[config.mk]
export PLATFORM = ihp-sg13g2
export DESIGN_NAME = tx_drain_scheduler_flat
export DESIGN_NICKNAME = d
export VERILOG_FILES = /design/src/rtl/tx_drain_if.sv /design/src/rtl/tx_drain_scheduler.sv /design/src/flat_wrapper.sv
export SDC_FILE = /design/constraint.sdc
export NUM_CORES = 1
export LEC_CHECK = 0
export BUFFER_PORTS_ARGS = -buffer_cell sg13g2_buf_2
export CORE_MARGIN = 20
export CORE_UTILIZATION = 56
export DETAILED_ROUTE_END_ITERATION = 10
export PLACE_DENSITY = 0.86
export SETUP_SLACK_MARGIN = 0.4
export SLEW_MARGIN = 20
export SYNTH_ARGS = -nofsm -noshare
export SYNTH_HDL_FRONTEND = slang
export SYNTH_SLANG_ARGS = --single-unit
export TNS_END_PERCENT = 1
[constraint.sdc]
create_clock -name clk -period 2.89 [get_ports clk]
set_input_delay 0 -clock clk [delete_from_list [all_inputs] [get_ports clk]]
set_output_delay 0 -clock clk [all_outputs]
set_load 0.05 [all_outputs]
[src/rtl/tx_drain_if.sv]
// FIFO-side and transmitter-side signal bundle of tx_drain_scheduler.
// master drives the FIFO view and tx_ready; slave is the scheduler.
interface tx_drain_if #(
  parameter int LG_FIFO_DEPTH = 12
);
  logic [7:0]             fifo_data;
  logic                   fifo_empty;
  logic [LG_FIFO_DEPTH:0] fifo_space_free;
  logic                   fifo_rdreq;
  logic [7:0]             tx_data;
  logic                   tx_valid;
  logic                   tx_ready;
  logic                   busy;
  logic                   burst_done;

  modport master (
    output fifo_data, fifo_empty, fifo_space_free, tx_ready,
    input  fifo_rdreq, tx_data, tx_valid, busy, burst_done
  );

  modport slave (
    input  fifo_data, fifo_empty, fifo_space_free, tx_ready,
    output fifo_rdreq, tx_data, tx_valid, busy, burst_done
  );
endinterface

[src/rtl/tx_drain_scheduler.sv]
// Drains a show-ahead byte FIFO toward a transmitter in bounded bursts.
// Define TX_DRAIN_TIMEOUT_EN to flush a partially filled FIFO after an idle timeout.
module tx_drain_scheduler #(
  parameter int LG_FIFO_DEPTH  = 12,
  parameter int THRESHOLD      = 16,
  parameter int BURST_MAX      = 64,
  parameter int TIMEOUT_CYCLES = 1000
) (
  input  logic      clk,
  input  logic      rst,
  tx_drain_if.slave bus
);
  localparam int LW = LG_FIFO_DEPTH + 1;
  localparam logic [LW-1:0] DEPTH = {1'b1, {LG_FIFO_DEPTH{1'b0}}};
  localparam logic [LW-1:0] THR   = LW'(THRESHOLD);
  localparam logic [LW-1:0] BMAX  = LW'(BURST_MAX);

  localparam logic [1:0] S_IDLE  = 2'd0;
  localparam logic [1:0] S_BURST = 2'd1;
  localparam logic [1:0] S_GAP   = 2'd2;

  logic [1:0]    state_q, state_d;
  logic [LW-1:0] burst_cnt_q, burst_cnt_d;
  logic [7:0]    tx_data_q, tx_data_d;
  logic          tx_valid_q, tx_valid_d;
  logic [LW-1:0] level;
  logic          load_slot, burst_end, trigger;

  // Full LW-bit subtraction so a completely full FIFO reads as DEPTH, not zero.
  assign level = DEPTH - bus.fifo_space_free;

`ifdef TX_DRAIN_TIMEOUT_EN
  localparam int TW = (TIMEOUT_CYCLES > 1) ? $clog2(TIMEOUT_CYCLES) : 1;
  localparam logic [TW-1:0] TO_LAST = TW'(TIMEOUT_CYCLES - 1);

  logic [TW-1:0] to_cnt_q, to_cnt_d;
  logic          lvl_partial, to_hit;

  assign lvl_partial = (level != '0) && (level < THR);
  assign to_hit      = lvl_partial && (to_cnt_q == TO_LAST);

  always_comb begin
    to_cnt_d = '0;
    if ((state_q == S_IDLE) && lvl_partial && !to_hit)
      to_cnt_d = to_cnt_q + TW'(1);
  end

  always_ff @(posedge clk) begin
    if (rst) to_cnt_q <= '0;
    else     to_cnt_q <= to_cnt_d;
  end

  assign trigger = (level >= THR) || to_hit;
`else
  assign trigger = (level >= THR);
`endif

  assign load_slot = (state_q == S_BURST) && (!tx_valid_q || bus.tx_ready) &&
                     !bus.fifo_empty && (burst_cnt_q < BMAX);
  // Leave BURST only once nothing more can load and the held byte is gone.
  assign burst_end = ((burst_cnt_q == BMAX) || bus.fifo_empty) &&
                     (!tx_valid_q || bus.tx_ready);

  always_comb begin
    state_d     = state_q;
    burst_cnt_d = burst_cnt_q;
    tx_data_d   = tx_data_q;
    tx_valid_d  = tx_valid_q;
    if (load_slot) begin
      tx_data_d   = bus.fifo_data;
      tx_valid_d  = 1'b1;
      burst_cnt_d = burst_cnt_q + LW'(1);
    end else if (bus.tx_ready) begin
      tx_valid_d = 1'b0;
    end
    case (state_q)
      S_IDLE:  if (trigger) state_d = S_BURST;
      S_BURST: if (burst_end) state_d = S_GAP;
      S_GAP: begin
        state_d     = S_IDLE;
        burst_cnt_d = '0;
      end
      default: state_d = S_IDLE;
    endcase
  end

  always_ff @(posedge clk) begin
    if (rst) begin
      state_q     <= S_IDLE;
      burst_cnt_q <= '0;
      tx_data_q   <= '0;
      tx_valid_q  <= 1'b0;
    end else begin
      state_q     <= state_d;
      burst_cnt_q <= burst_cnt_d;
      tx_data_q   <= tx_data_d;
      tx_valid_q  <= tx_valid_d;
    end
  end

  assign bus.fifo_rdreq = load_slot && !rst;
  assign bus.tx_data    = tx_data_q;
  assign bus.tx_valid   = tx_valid_q;
  assign bus.busy       = (state_q != S_IDLE);
  assign bus.burst_done = (state_q == S_GAP);
endmodule

[src/flat_wrapper.sv]
// flat-port wrapper written by rule: the top's interface ports become plain ports
module tx_drain_scheduler_flat 
#(
  parameter int LG_FIFO_DEPTH  = 12,
  parameter int THRESHOLD      = 16,
  parameter int BURST_MAX      = 64,
  parameter int TIMEOUT_CYCLES = 1000
)
  (clk, rst, bus_fifo_data, bus_fifo_empty, bus_fifo_space_free, bus_tx_ready, bus_fifo_rdreq, bus_tx_data, bus_tx_valid, bus_busy, bus_burst_done);
  tx_drain_if #(.LG_FIFO_DEPTH(LG_FIFO_DEPTH)) bus_i ();
  input  logic clk;
  input  logic rst;
  input wire logic [$bits(bus_i.fifo_data)-1:0] bus_fifo_data;
  input wire logic [$bits(bus_i.fifo_empty)-1:0] bus_fifo_empty;
  input wire logic [$bits(bus_i.fifo_space_free)-1:0] bus_fifo_space_free;
  input wire logic [$bits(bus_i.tx_ready)-1:0] bus_tx_ready;
  output wire logic [$bits(bus_i.fifo_rdreq)-1:0] bus_fifo_rdreq;
  output wire logic [$bits(bus_i.tx_data)-1:0] bus_tx_data;
  output wire logic [$bits(bus_i.tx_valid)-1:0] bus_tx_valid;
  output wire logic [$bits(bus_i.busy)-1:0] bus_busy;
  output wire logic [$bits(bus_i.burst_done)-1:0] bus_burst_done;
  assign bus_i.fifo_data = bus_fifo_data;
  assign bus_i.fifo_empty = bus_fifo_empty;
  assign bus_i.fifo_space_free = bus_fifo_space_free;
  assign bus_i.tx_ready = bus_tx_ready;
  assign bus_fifo_rdreq = bus_i.fifo_rdreq;
  assign bus_tx_data = bus_i.tx_data;
  assign bus_tx_valid = bus_i.tx_valid;
  assign bus_busy = bus_i.busy;
  assign bus_burst_done = bus_i.burst_done;
  tx_drain_scheduler #(.LG_FIFO_DEPTH(LG_FIFO_DEPTH), .THRESHOLD(THRESHOLD), .BURST_MAX(BURST_MAX), .TIMEOUT_CYCLES(TIMEOUT_CYCLES)) u_core (.clk(clk), .rst(rst), .bus(bus_i));
endmodule
==> impl_metrics.toml, run 1 <==
[outcome]
status = "completed"

[die]
core.rowCount = 15
start_util = 0.6277
io_pins = 37
die_h_um = 103.0
coreArea_um2 = 3538
die_w_um = 103.0
well_tap_count = 0
dieArea_um2 = 10600

[clocking]
htree_levels = 2
root_buffer = "buf_2"
tritoncts = "built"
cts_made_buffers = 5
cts_buffer_depth = 2
clk_latency_ps = 200
postCtsSetupBuffers = 0
path_clk_slew_ps = 70
numClockSinks = 24

[route]
route.metal3.wl_mm = 1.706
metal2_length_mm = 2.800
via_count = 1164
ant_nets = 0
drc_errors = 0
finalWirelength_mm = 4.886
dr_wl_metal4_um = 378
drt_first_pass_iters = 4
via_per_inst = 5.879
drt-initial-drc-count = 136
routedWlPerCell_um = 24.68

[layout]
fin_cells = 198
mostFrequentLayoutCells = "41 x buf_2, 24 x dfrbpq_1, 24 x tiehi, 14 x nand3_1"
fin_nets = 225
final_area_um2 = 2847
final-seq-area_um2 = 1176
drive_gt1_frac = 0.2323
diodes = 0
multiInputGateArea_um2 = 919.9
fill_cells = 145
utilization = 0.8046
area_growth_syn_to_layout_pct = 28.19
final_common_cell = "buf_2"

[grt]
grt_max_degree = 9
overflow = 0
grt_usage = 0.06626
grt_pass1_vias = 1119
grt_pass1_wl_mm = 7.488
grt_antenna_before_repair = 0

[timing]
slew_headroom = 0.9161
post-route-min-period_ps = 1270
setup_tns_ps = 0
setup_viol = 0
finClkSkew_ps = 9.443
tightest_slew_ps = 210.2
post-route-period-util = 0.4394
fmax_mhz = 787.5
rsz0062_at_grt = "no"
drv_fanout = 0
slew_violations = 0
finalWorstSetupSlack_ps = 1620
timing.hold.ws_ps = 53.03
hold_viol_final = 0

[setup_path]
crit_path_start_kind = "flip-flop"
required_ps = 2970
crit_type = "reg -> reg"
slowest_delay_ps = 200
cp_common_cell = "buf_1"
critical_path.max_fanout = 8
cp_top_family = "simple AND/OR/NAND/NOR gates"
cp-end-kind = "flip-flop"
crit_chain = "nor4_2 > and3_1 > buf_1 > buf_1 > nand3_1 > mux2_1"
critical_path.slowest_cell = "dfrbpq_1"
path_buf_inv = 2
cp_data_arrival_time_ps = 1350

[placed_design]
gp_congestion = 0.5388
dpl.cell_count = 185
pre_cts_slack_ps = 1642
place_area_um2 = 2671
portBuffers = 36
hpwlAfterDp_mm = 3.778

[synth]
synth_cell_types = 29
ys_seq_area_frac = 0.5294
yosys_warnings = 1
synth_area_um2 = 2221
postSynthAreaPerCell_um2 = 17.63
synthCells = 126
ys_ff_latch = 24

[worst_hold_path]
min_path_type = "in -> reg"

[pwr]
irDropWorstVdd_mv = 2.236
power_mw = 0.6748
power_density_nw_per_um2 = 237.0
p_leak_nw = 60.25

[flow_run]
maxCapViolations = 0
==> layout make-up <==
class                      count  share of cell area
inverter                       3            0.005736
clock buffer                   5             0.01593
timing repair buffer          52              0.1810
multi-input combinational     90              0.3231
tie                           24             0.06119
sequential                    24              0.4130
==> synthesized netlist by cell type <==
master | count | area [um^2]
dfrbpq_1 | 24 | 1176
nand3_1 | 14 | 127.0
a21oi_1 | 12 | 108.9
o21ai_1 | 12 | 108.9
and2_1 | 10 | 90.72
nor2_1 | 9 | 65.32
nand4_1 | 5 | 54.43
mux2_1 | 4 | 72.58
buf_1 | 3 | 21.77
inv_1 | 3 | 16.33
nor3_1 | 3 | 27.22
nor4_1 | 3 | 32.66
buf_2 | 2 | 18.14
buf_8 | 2 | 47.17
nand2b_1 | 2 | 18.14
nor2b_1 | 2 | 18.14
nor3_2 | 2 | 32.66
nor4_2 | 2 | 43.55
or2_1 | 2 | 18.14
a21o_1 | 1 | 12.70
and3_1 | 1 | 12.70
and4_1 | 1 | 14.52
buf_4 | 1 | 14.52
nand2_1 | 1 | 7.258
nand2b_2 | 1 | 14.52
nand3b_1 | 1 | 12.70
or3_1 | 1 | 12.70
or4_1 | 1 | 14.52
tiehi | 1 | 7.258
==> power breakdown <==
| part | internal [mW] | switching (mW) | total, mW |
|---|---|---|---|
| Sequential | 0.465 | 0.00710 | 0.472 |
| Clock | 0.0347 | 0.0641 | 0.0987 |
| Combinational | 0.0388 | 0.0653 | 0.104 |
==> worst reg2reg max path, delay by kind of cell (launching register included) <==
kind | cells | stage delay, ps
flops | 1 | 200
buf+inv | 2 | 330
mux | 1 | 150
simple gates | 3 | 480
==> final timing paths <==
| path | startpoint | to | slack [ps] | cells after the start |
|---|---|---|---|---|
| setup / recovery | u_core.burst_cnt_q[7]$_SDFFE_PP0P_ | u_core.burst_cnt_q[1]$_SDFFE_PP0P_ | 1620 | 6 |
| hold / removal | bus_tx_ready | u_core.bus.tx_valid$_SDFFE_PP0P_ | 50 | 3 |
| setup reg to reg | u_core.burst_cnt_q[7]$_SDFFE_PP0P_ | u_core.burst_cnt_q[1]$_SDFFE_PP0P_ | 1620 | 6 |
| hold reg to reg | u_core.burst_cnt_q[11]$_SDFFE_PP0P_ | u_core.burst_cnt_q[11]$_SDFFE_PP0P_ | 280 | 1 |
==> cell families (layout without fill, tap and decap cells) <==
| group | count (synthesis) | in the layout | share of synthesized area |
|---|---|---|---|
| and+or+nand+nor | 61 | 61 | 0.2778 |
| AOI/OAI and AO/OA | 25 | 25 | 0.1038 |
| DFF | 24 | 24 | 0.5294 |
| buffers and inverters | 11 | 60 | 0.05310 |
| muxes | 4 | 4 | 0.03268 |
| other | 1 | 24 | 0.003268 |
==> flip-flops by register name, indices dropped and copies added, names as in the netlist <==
| signal | cells |
|---|---|
| u_core.bus.tx_valid | 1 |
| u_core.bus.tx_data | 8 |
| u_core.burst_cnt_q | 13 |
| u_core.state_q | 2 |
==> repair_timing <==
| item | in CTS | in global routing |
|---|---|---|
| resized for setup | 0 | 0 |
| hold buffers | 8 | 0 |
| hold endpoints to repair | 8 | 0 |
==> routing by layer <==
layer   vias up  share of wire  global-route usage
Metal2      522           0.57              0.1936
Metal3       56           0.35             0.08172
Metal1      586              -                   -
Metal5        -              0                   0
Metal4        0          0.077            0.005455
(Power assumes the default switching activity.)
==> run 2: changes to the inputs <==
- ABC_AREA: default -> 1
- CORE_UTILIZATION: 56 -> 51
- PLACE_DENSITY: 0.86 -> 0.8
- clock period: 2.89 -> 1.2 ns (I/O delays scaled with it)
==> impl_metrics.toml, run 2 <==
[outcome]
status = "completed"

[route]
ant_nets = 0
finalWirelength_mm = 4.170
drc_errors = 0
drt-initial-drc-count = 69
via_per_inst = 4.920
drt_first_pass_iters = 4
via_count = 1107
dr_wl_metal4_um = 133
metal2_length_mm = 2.311
routedWlPerCell_um = 18.53
route.metal3.wl_mm = 1.725
routed.top_layer = "Metal4"

[clocking]
tritoncts = "built"
htree_levels = 2
path_clk_slew_ps = 70
cts_made_buffers = 5
root_buffer = "buf_2"
numClockSinks = 24
cts_buffer_depth = 2
clk_latency_ps = 200

[synth]
ys.flop_type = "dfrbpq_1"
synthCells = 142
yosys_warnings = 1
synth_most_common_cell = "nor2_1"
synth_top_area_share = 0.5562
ys_ff_latch = 24
yosys.area.top_type = "dfrbpq_1"
ys_seq_area_frac = 0.5562
synthTopCellsByArea = "dfrbpq_1 56%, nor2_1 9.3%, a21oi_1 6.9%, nand2_1 6.5%, nor2b_1 4.7%"
synth_common_cells = "27 x nor2_1, 24 x dfrbpq_1, 19 x nand2_1"
postSynthAreaPerCell_um2 = 14.89
synth_area_um2 = 2114
synth_cell_types = 18

[placed_design]
dpl.cell_count = 203
pre_cts_slack_ps = 113.2
hpwlAfterDp_mm = 3.117
portBuffers = 36
gp_congestion = 0.5445

[die]
dieArea_um2 = 10900
coreArea_um2 = 3861
die_h_um = 104.4
core.rowCount = 16
well_tap_count = 0
die_w_um = 104.4
io_pins = 37
start_util = 0.5475

[timing]
post-route-period-util = 0.8692
finClkSkew_ps = 10.19
slew_violations = 0
post-route-min-period_ps = 1043
setup_tns_ps = 0
slew_headroom = 0.9280
hold_viol_final = 0
finalWorstSetupSlack_ps = 157.0
tightest_slew_ps = 180.6
rsz0062_at_grt = "yes"
drv_fanout = 0
setup_viol = 0
fmax_mhz = 958.8

[setup_path]
slowest_delay_ps = 210
critical_path.max_fanout = 5
cp_top_family = "simple AND/OR/NAND/NOR gates"
path_buf_inv = 2
crit_type = "reg -> reg"
required_ps = 1280
cp_common_cell = "nor2_2"
cp_data_arrival_time_ps = 1130
crit_chain = "nor2_2 > nand3_1 > nor2_2 > nand2_2 > buf_8 > buf_1 > o21ai_1 > a21oi_1"
critical_path.slowest_cell = "dfrbpq_2"
cp-end-kind = "flip-flop"
crit_path_start_kind = "flip-flop"

[grt]
grt_antenna_before_repair = 0
grt_usage = 0.05239
overflow = 0
grt_pass1_wl_mm = 6.228
grt_pass1_vias = 1065
grt_max_degree = 9

[layout]
largest_reg_flops = 13
area_growth_syn_to_layout_pct = 38.11
fin_nets = 249
diodes = 0
largest_register = "u_core.burst_cnt_q"
fin_cells = 225
final_common_cell = "buf_2"
drive_gt1_frac = 0.2578
mostFrequentLayoutCells = "41 x buf_2, 24 x tiehi, 23 x nor2_1, 21 x dfrbpq_1"

[pwr]
irDropWorstVdd_mv = 4.767
p_leak_nw = 77.60
power_density_nw_per_um2 = 549.0

[flow_run]
maxCapViolations = 0

[worst_hold_path]
min_path_type = "in -> reg"
run 2: changes by cell type after synthesis, sizes merged, moves of 5 or more:
cell	before	now
nor2	9	29
nand2	1	20
inv	3	19
nand3	14	3
and2	10	0
nor2b	2	11
buf	8	3
nand4	5	0
nor4	5	0
run 2: path summary, 6_finish.rpt:
| kind | from | to | slack [ps] | depth (start not counted) |
|---|---|---|---|---|
| hold reg to reg | u_core.burst_cnt_q[12]$_SDFFE_PP0P_ | u_core.burst_cnt_q[12]$_SDFFE_PP0P_ | 280 | 1 |
| hold / removal | bus_fifo_data[4] | u_core.bus.tx_data[4]$_SDFFE_PP0P_ | 20 | 3 |
| setup / recovery | u_core.burst_cnt_q[8]$_SDFFE_PP0P_ | u_core.bus.tx_data[3]$_SDFFE_PP0P_ | 160 | 8 |
| setup reg to reg | u_core.burst_cnt_q[8]$_SDFFE_PP0P_ | u_core.bus.tx_data[3]$_SDFFE_PP0P_ | 160 | 8 |
run 2: cells by family after synthesis:
kind of cell	count (synthesis)	share of synthesized area
flops	24	0.5562
xor+xnor	2	0.01373
buf+inv	22	0.06438
other cells	1	0.003433
compound gates	26	0.1116
simple gates	67	0.2506
run 2: final cells by class:
cell class / instances / area, um^2
inverters: 19 / 105.2
clock buffers: 8 / 67.13
flip-flops and latches: 24 / 1181
repair buffers: 55 / 575.2
fillers: 165 / 941.7
multi-input cells: 95 / 816.5
tie cells: 24 / 174.2
run 2: repair_timing:
| item | CTS | global route |
|---|---|---|
| pin swaps | 1 | 3 |
| setup buffers | 3 | 5 |
| endpoints found under the hold margin | 5 | 1 |
| resized for setup | 9 | 5 |
| gates cloned | 0 | 0 |
| endpoints found under the setup margin | 24 | 25 |
| hold buffers | 5 | 1 |
run 2: report_power, final:
part	switching, mW	internal [mW]
combinational	0.125	0.0867
sequential	0.00980	1.11
clock	0.161	0.111
run 2: tightest hold or removal path: stages:
cell     delay, ps
buf_2           60
o21ai_1         90
a21oi_1         40
run 2: metal layers:
metal,GRT usage,vias up
Metal1,-,601
Metal4,0,0
Metal5,0,-
Metal2,0.1385,476
Metal3,0.07904,30
run 2: per-stage QoR:
step	hold WS, ps	total power, mW	cell area (um^2)	util
after floorplan	52.68	1.254	2308	-
after global placement	153.8	1.311	2629	0.6809
after detailed placement	159.4	1.316	2629	0.6809
after CTS	1.424	1.598	2845	0.7368
after global routing	11.19	1.655	2919	0.7561
final	16.21	1.603	2919	0.7561
==> run 3: changes to the inputs <==
- BUFFER_PORTS_ARGS: -buffer_cell sg13g2_buf_2 -> default
- CORE_AREA: default -> 20 20 83 86
- CORE_MARGIN: 20 -> default
- CORE_UTILIZATION: 51 -> default
- DIE_AREA: default -> 0 0 103 106
- DONT_BUFFER_PORTS: default -> 1
- PLACE_DENSITY: 0.8 -> 0.73
- SKIP_CTS_REPAIR_TIMING: default -> 1
==> impl_metrics.toml, run 3 (synthesis results as in run 2) <==
[outcome]
status = "finished, violations left"
violations = "hold timing"

[route]
drt_first_pass_iters = 4
routedWlPerCell_um = 19.10
metal2_length_mm = 1.957
route.metal3.wl_mm = 1.623
drt-initial-drc-count = 36
ant_nets = 0
dr_wl_metal4_um = 67
drc_errors = 0
via_per_inst = 4.948
via_count = 945
finalWirelength_mm = 3.648

[timing]
fmax_mhz = 1021
setup_tns_ps = 0
timing.hold.ws_ps = -151.4
slew_headroom = 0.8977
post-route-min-period_ps = 979.2
setup_viol = 0
hold_viol_final = 4
tightest_slew_ps = 256.4
post-route-period-util = 0.8160
finClkSkew_ps = 4.023
slew_violations = 0
rsz0062_at_grt = "yes"
drv_fanout = 0

[clocking]
cts_made_buffers = 5
root_buffer = "buf_2"
tritoncts = "built"
cts_buffer_depth = 2
clk_latency_ps = 190
path_clk_slew_ps = 70
htree_levels = 2
numClockSinks = 24

[pwr]
irDropWorstVdd_mv = 5.173
power_density_nw_per_um2 = 594.2
p_leak_nw = 82.49

[setup_path]
startpoint = "u_core.burst_cnt_q[7]$_SDFFE_PP0P_"
required_ps = 1270
critical_path.max_fanout = 8
cp_data_arrival_time_ps = 1050
cp-end-kind = "flip-flop"
reg2reg_from = "u_core.burst_cnt_q[7]$_SDFFE_PP0P_"
crit_path_start_kind = "flip-flop"
crit_type = "reg -> reg"
ff2ff_path_depth = 8
slowest_delay_ps = 200
cp_common_cell = "nor2_2"
critical_path.slowest_cell = "dfrbpq_2"
rrSetupSlack_ps = 220
crit_chain = "nor2_2 > nand3_1 > nor2_2 > nand2_2 > buf_8 > nor2_2 > nand2_1 > a21oi_1"

[die]
die_h_um = 106
well_tap_count = 0
io_pins = 37
start_util = 0.5601
die_w_um = 103
coreArea_um2 = 3774
dieArea_um2 = 10920
core.rowCount = 16

[grt]
grt_antenna_before_repair = 0
grt_usage = 0.04778
overflow = 0
grt_max_degree = 9
grt_pass1_vias = 929
grt_pass1_wl_mm = 5.637

[placed_design]
portBuffers = 0
place_area_um2 = 2332
hpwlAfterDp_mm = 2.950
dpl.cell_count = 171
gp_congestion = 0.5285

[layout]
diodes = 0
final_area_um2 = 2607
utilization = 0.6909
area_growth_syn_to_layout_pct = 23.35
drive_gt1_frac = 0.1047
largest_register = "u_core.burst_cnt_q"
mostFrequentLayoutCells = "24 x tiehi, 22 x nor2_1, 22 x dfrbpq_1, 18 x inv_1, 18 x nand2_1"
fin_cells = 191
fin_nets = 215
largest_reg_flops = 13
final_common_cell = "tiehi"

[flow_run]
maxCapViolations = 0

[worst_hold_path]
holdPathStages = 1
min_path_type = "in -> reg"
min_from = "rst"
==> run 3: final cells by class <==
cell class                      instances  area (um^2)
Multi-Input combinational cell         95        820.1
Clock buffer                            8        67.13
Timing Repair Buffer                   21        261.3
Inverter                               19        105.2
Sequential cell                        24         1179
Fill cell                             194         1167
Tie cell                               24        174.2
==> run 3: path summary, 6_finish.rpt <==
kind / to
worst min-delay path: u_core.bus.tx_valid$_SDFFE_PP0P_
worst max register to register: u_core.burst_cnt_q[6]$_SDFFE_PP0P_
worst max-delay path: u_core.burst_cnt_q[6]$_SDFFE_PP0P_
worst min register to register: u_core.burst_cnt_q[9]$_SDFFE_PP0P_
==> run 3: power breakdown <==
part	total, mW	switching (mW)	internal, mW
Combinational	0.127	0.0741	0.0526
Sequential	1.15	0.0440	1.11
Clock	0.269	0.157	0.111
==> run 3: through the flow <==
step	worst slack, ps	power, mW
finish	220.8	1.549
global route	119.2	1.603
CTS	135.5	1.533
detailed placement	162.1	1.274
global placement	207.3	1.270
floorplan	348.5	1.254
==> run 3: critical path, delay by kind of cell (launching register included) <==
kind / cells / cell delay (ps)
buffers and inverters: 1 / 110
DFF: 1 / 200
and+or+nand+nor: 6 / 470
AOI/OAI and AO/OA: 1 / 80
==> run 3: layer usage <==
layer   share of wire  vias to the layer above  GRT usage
Metal5              0                        -          0
Metal1              -                      533          -
Metal4          0.018                        0          0
Metal3           0.44                       14    0.07373
Metal2           0.54                      398     0.1251
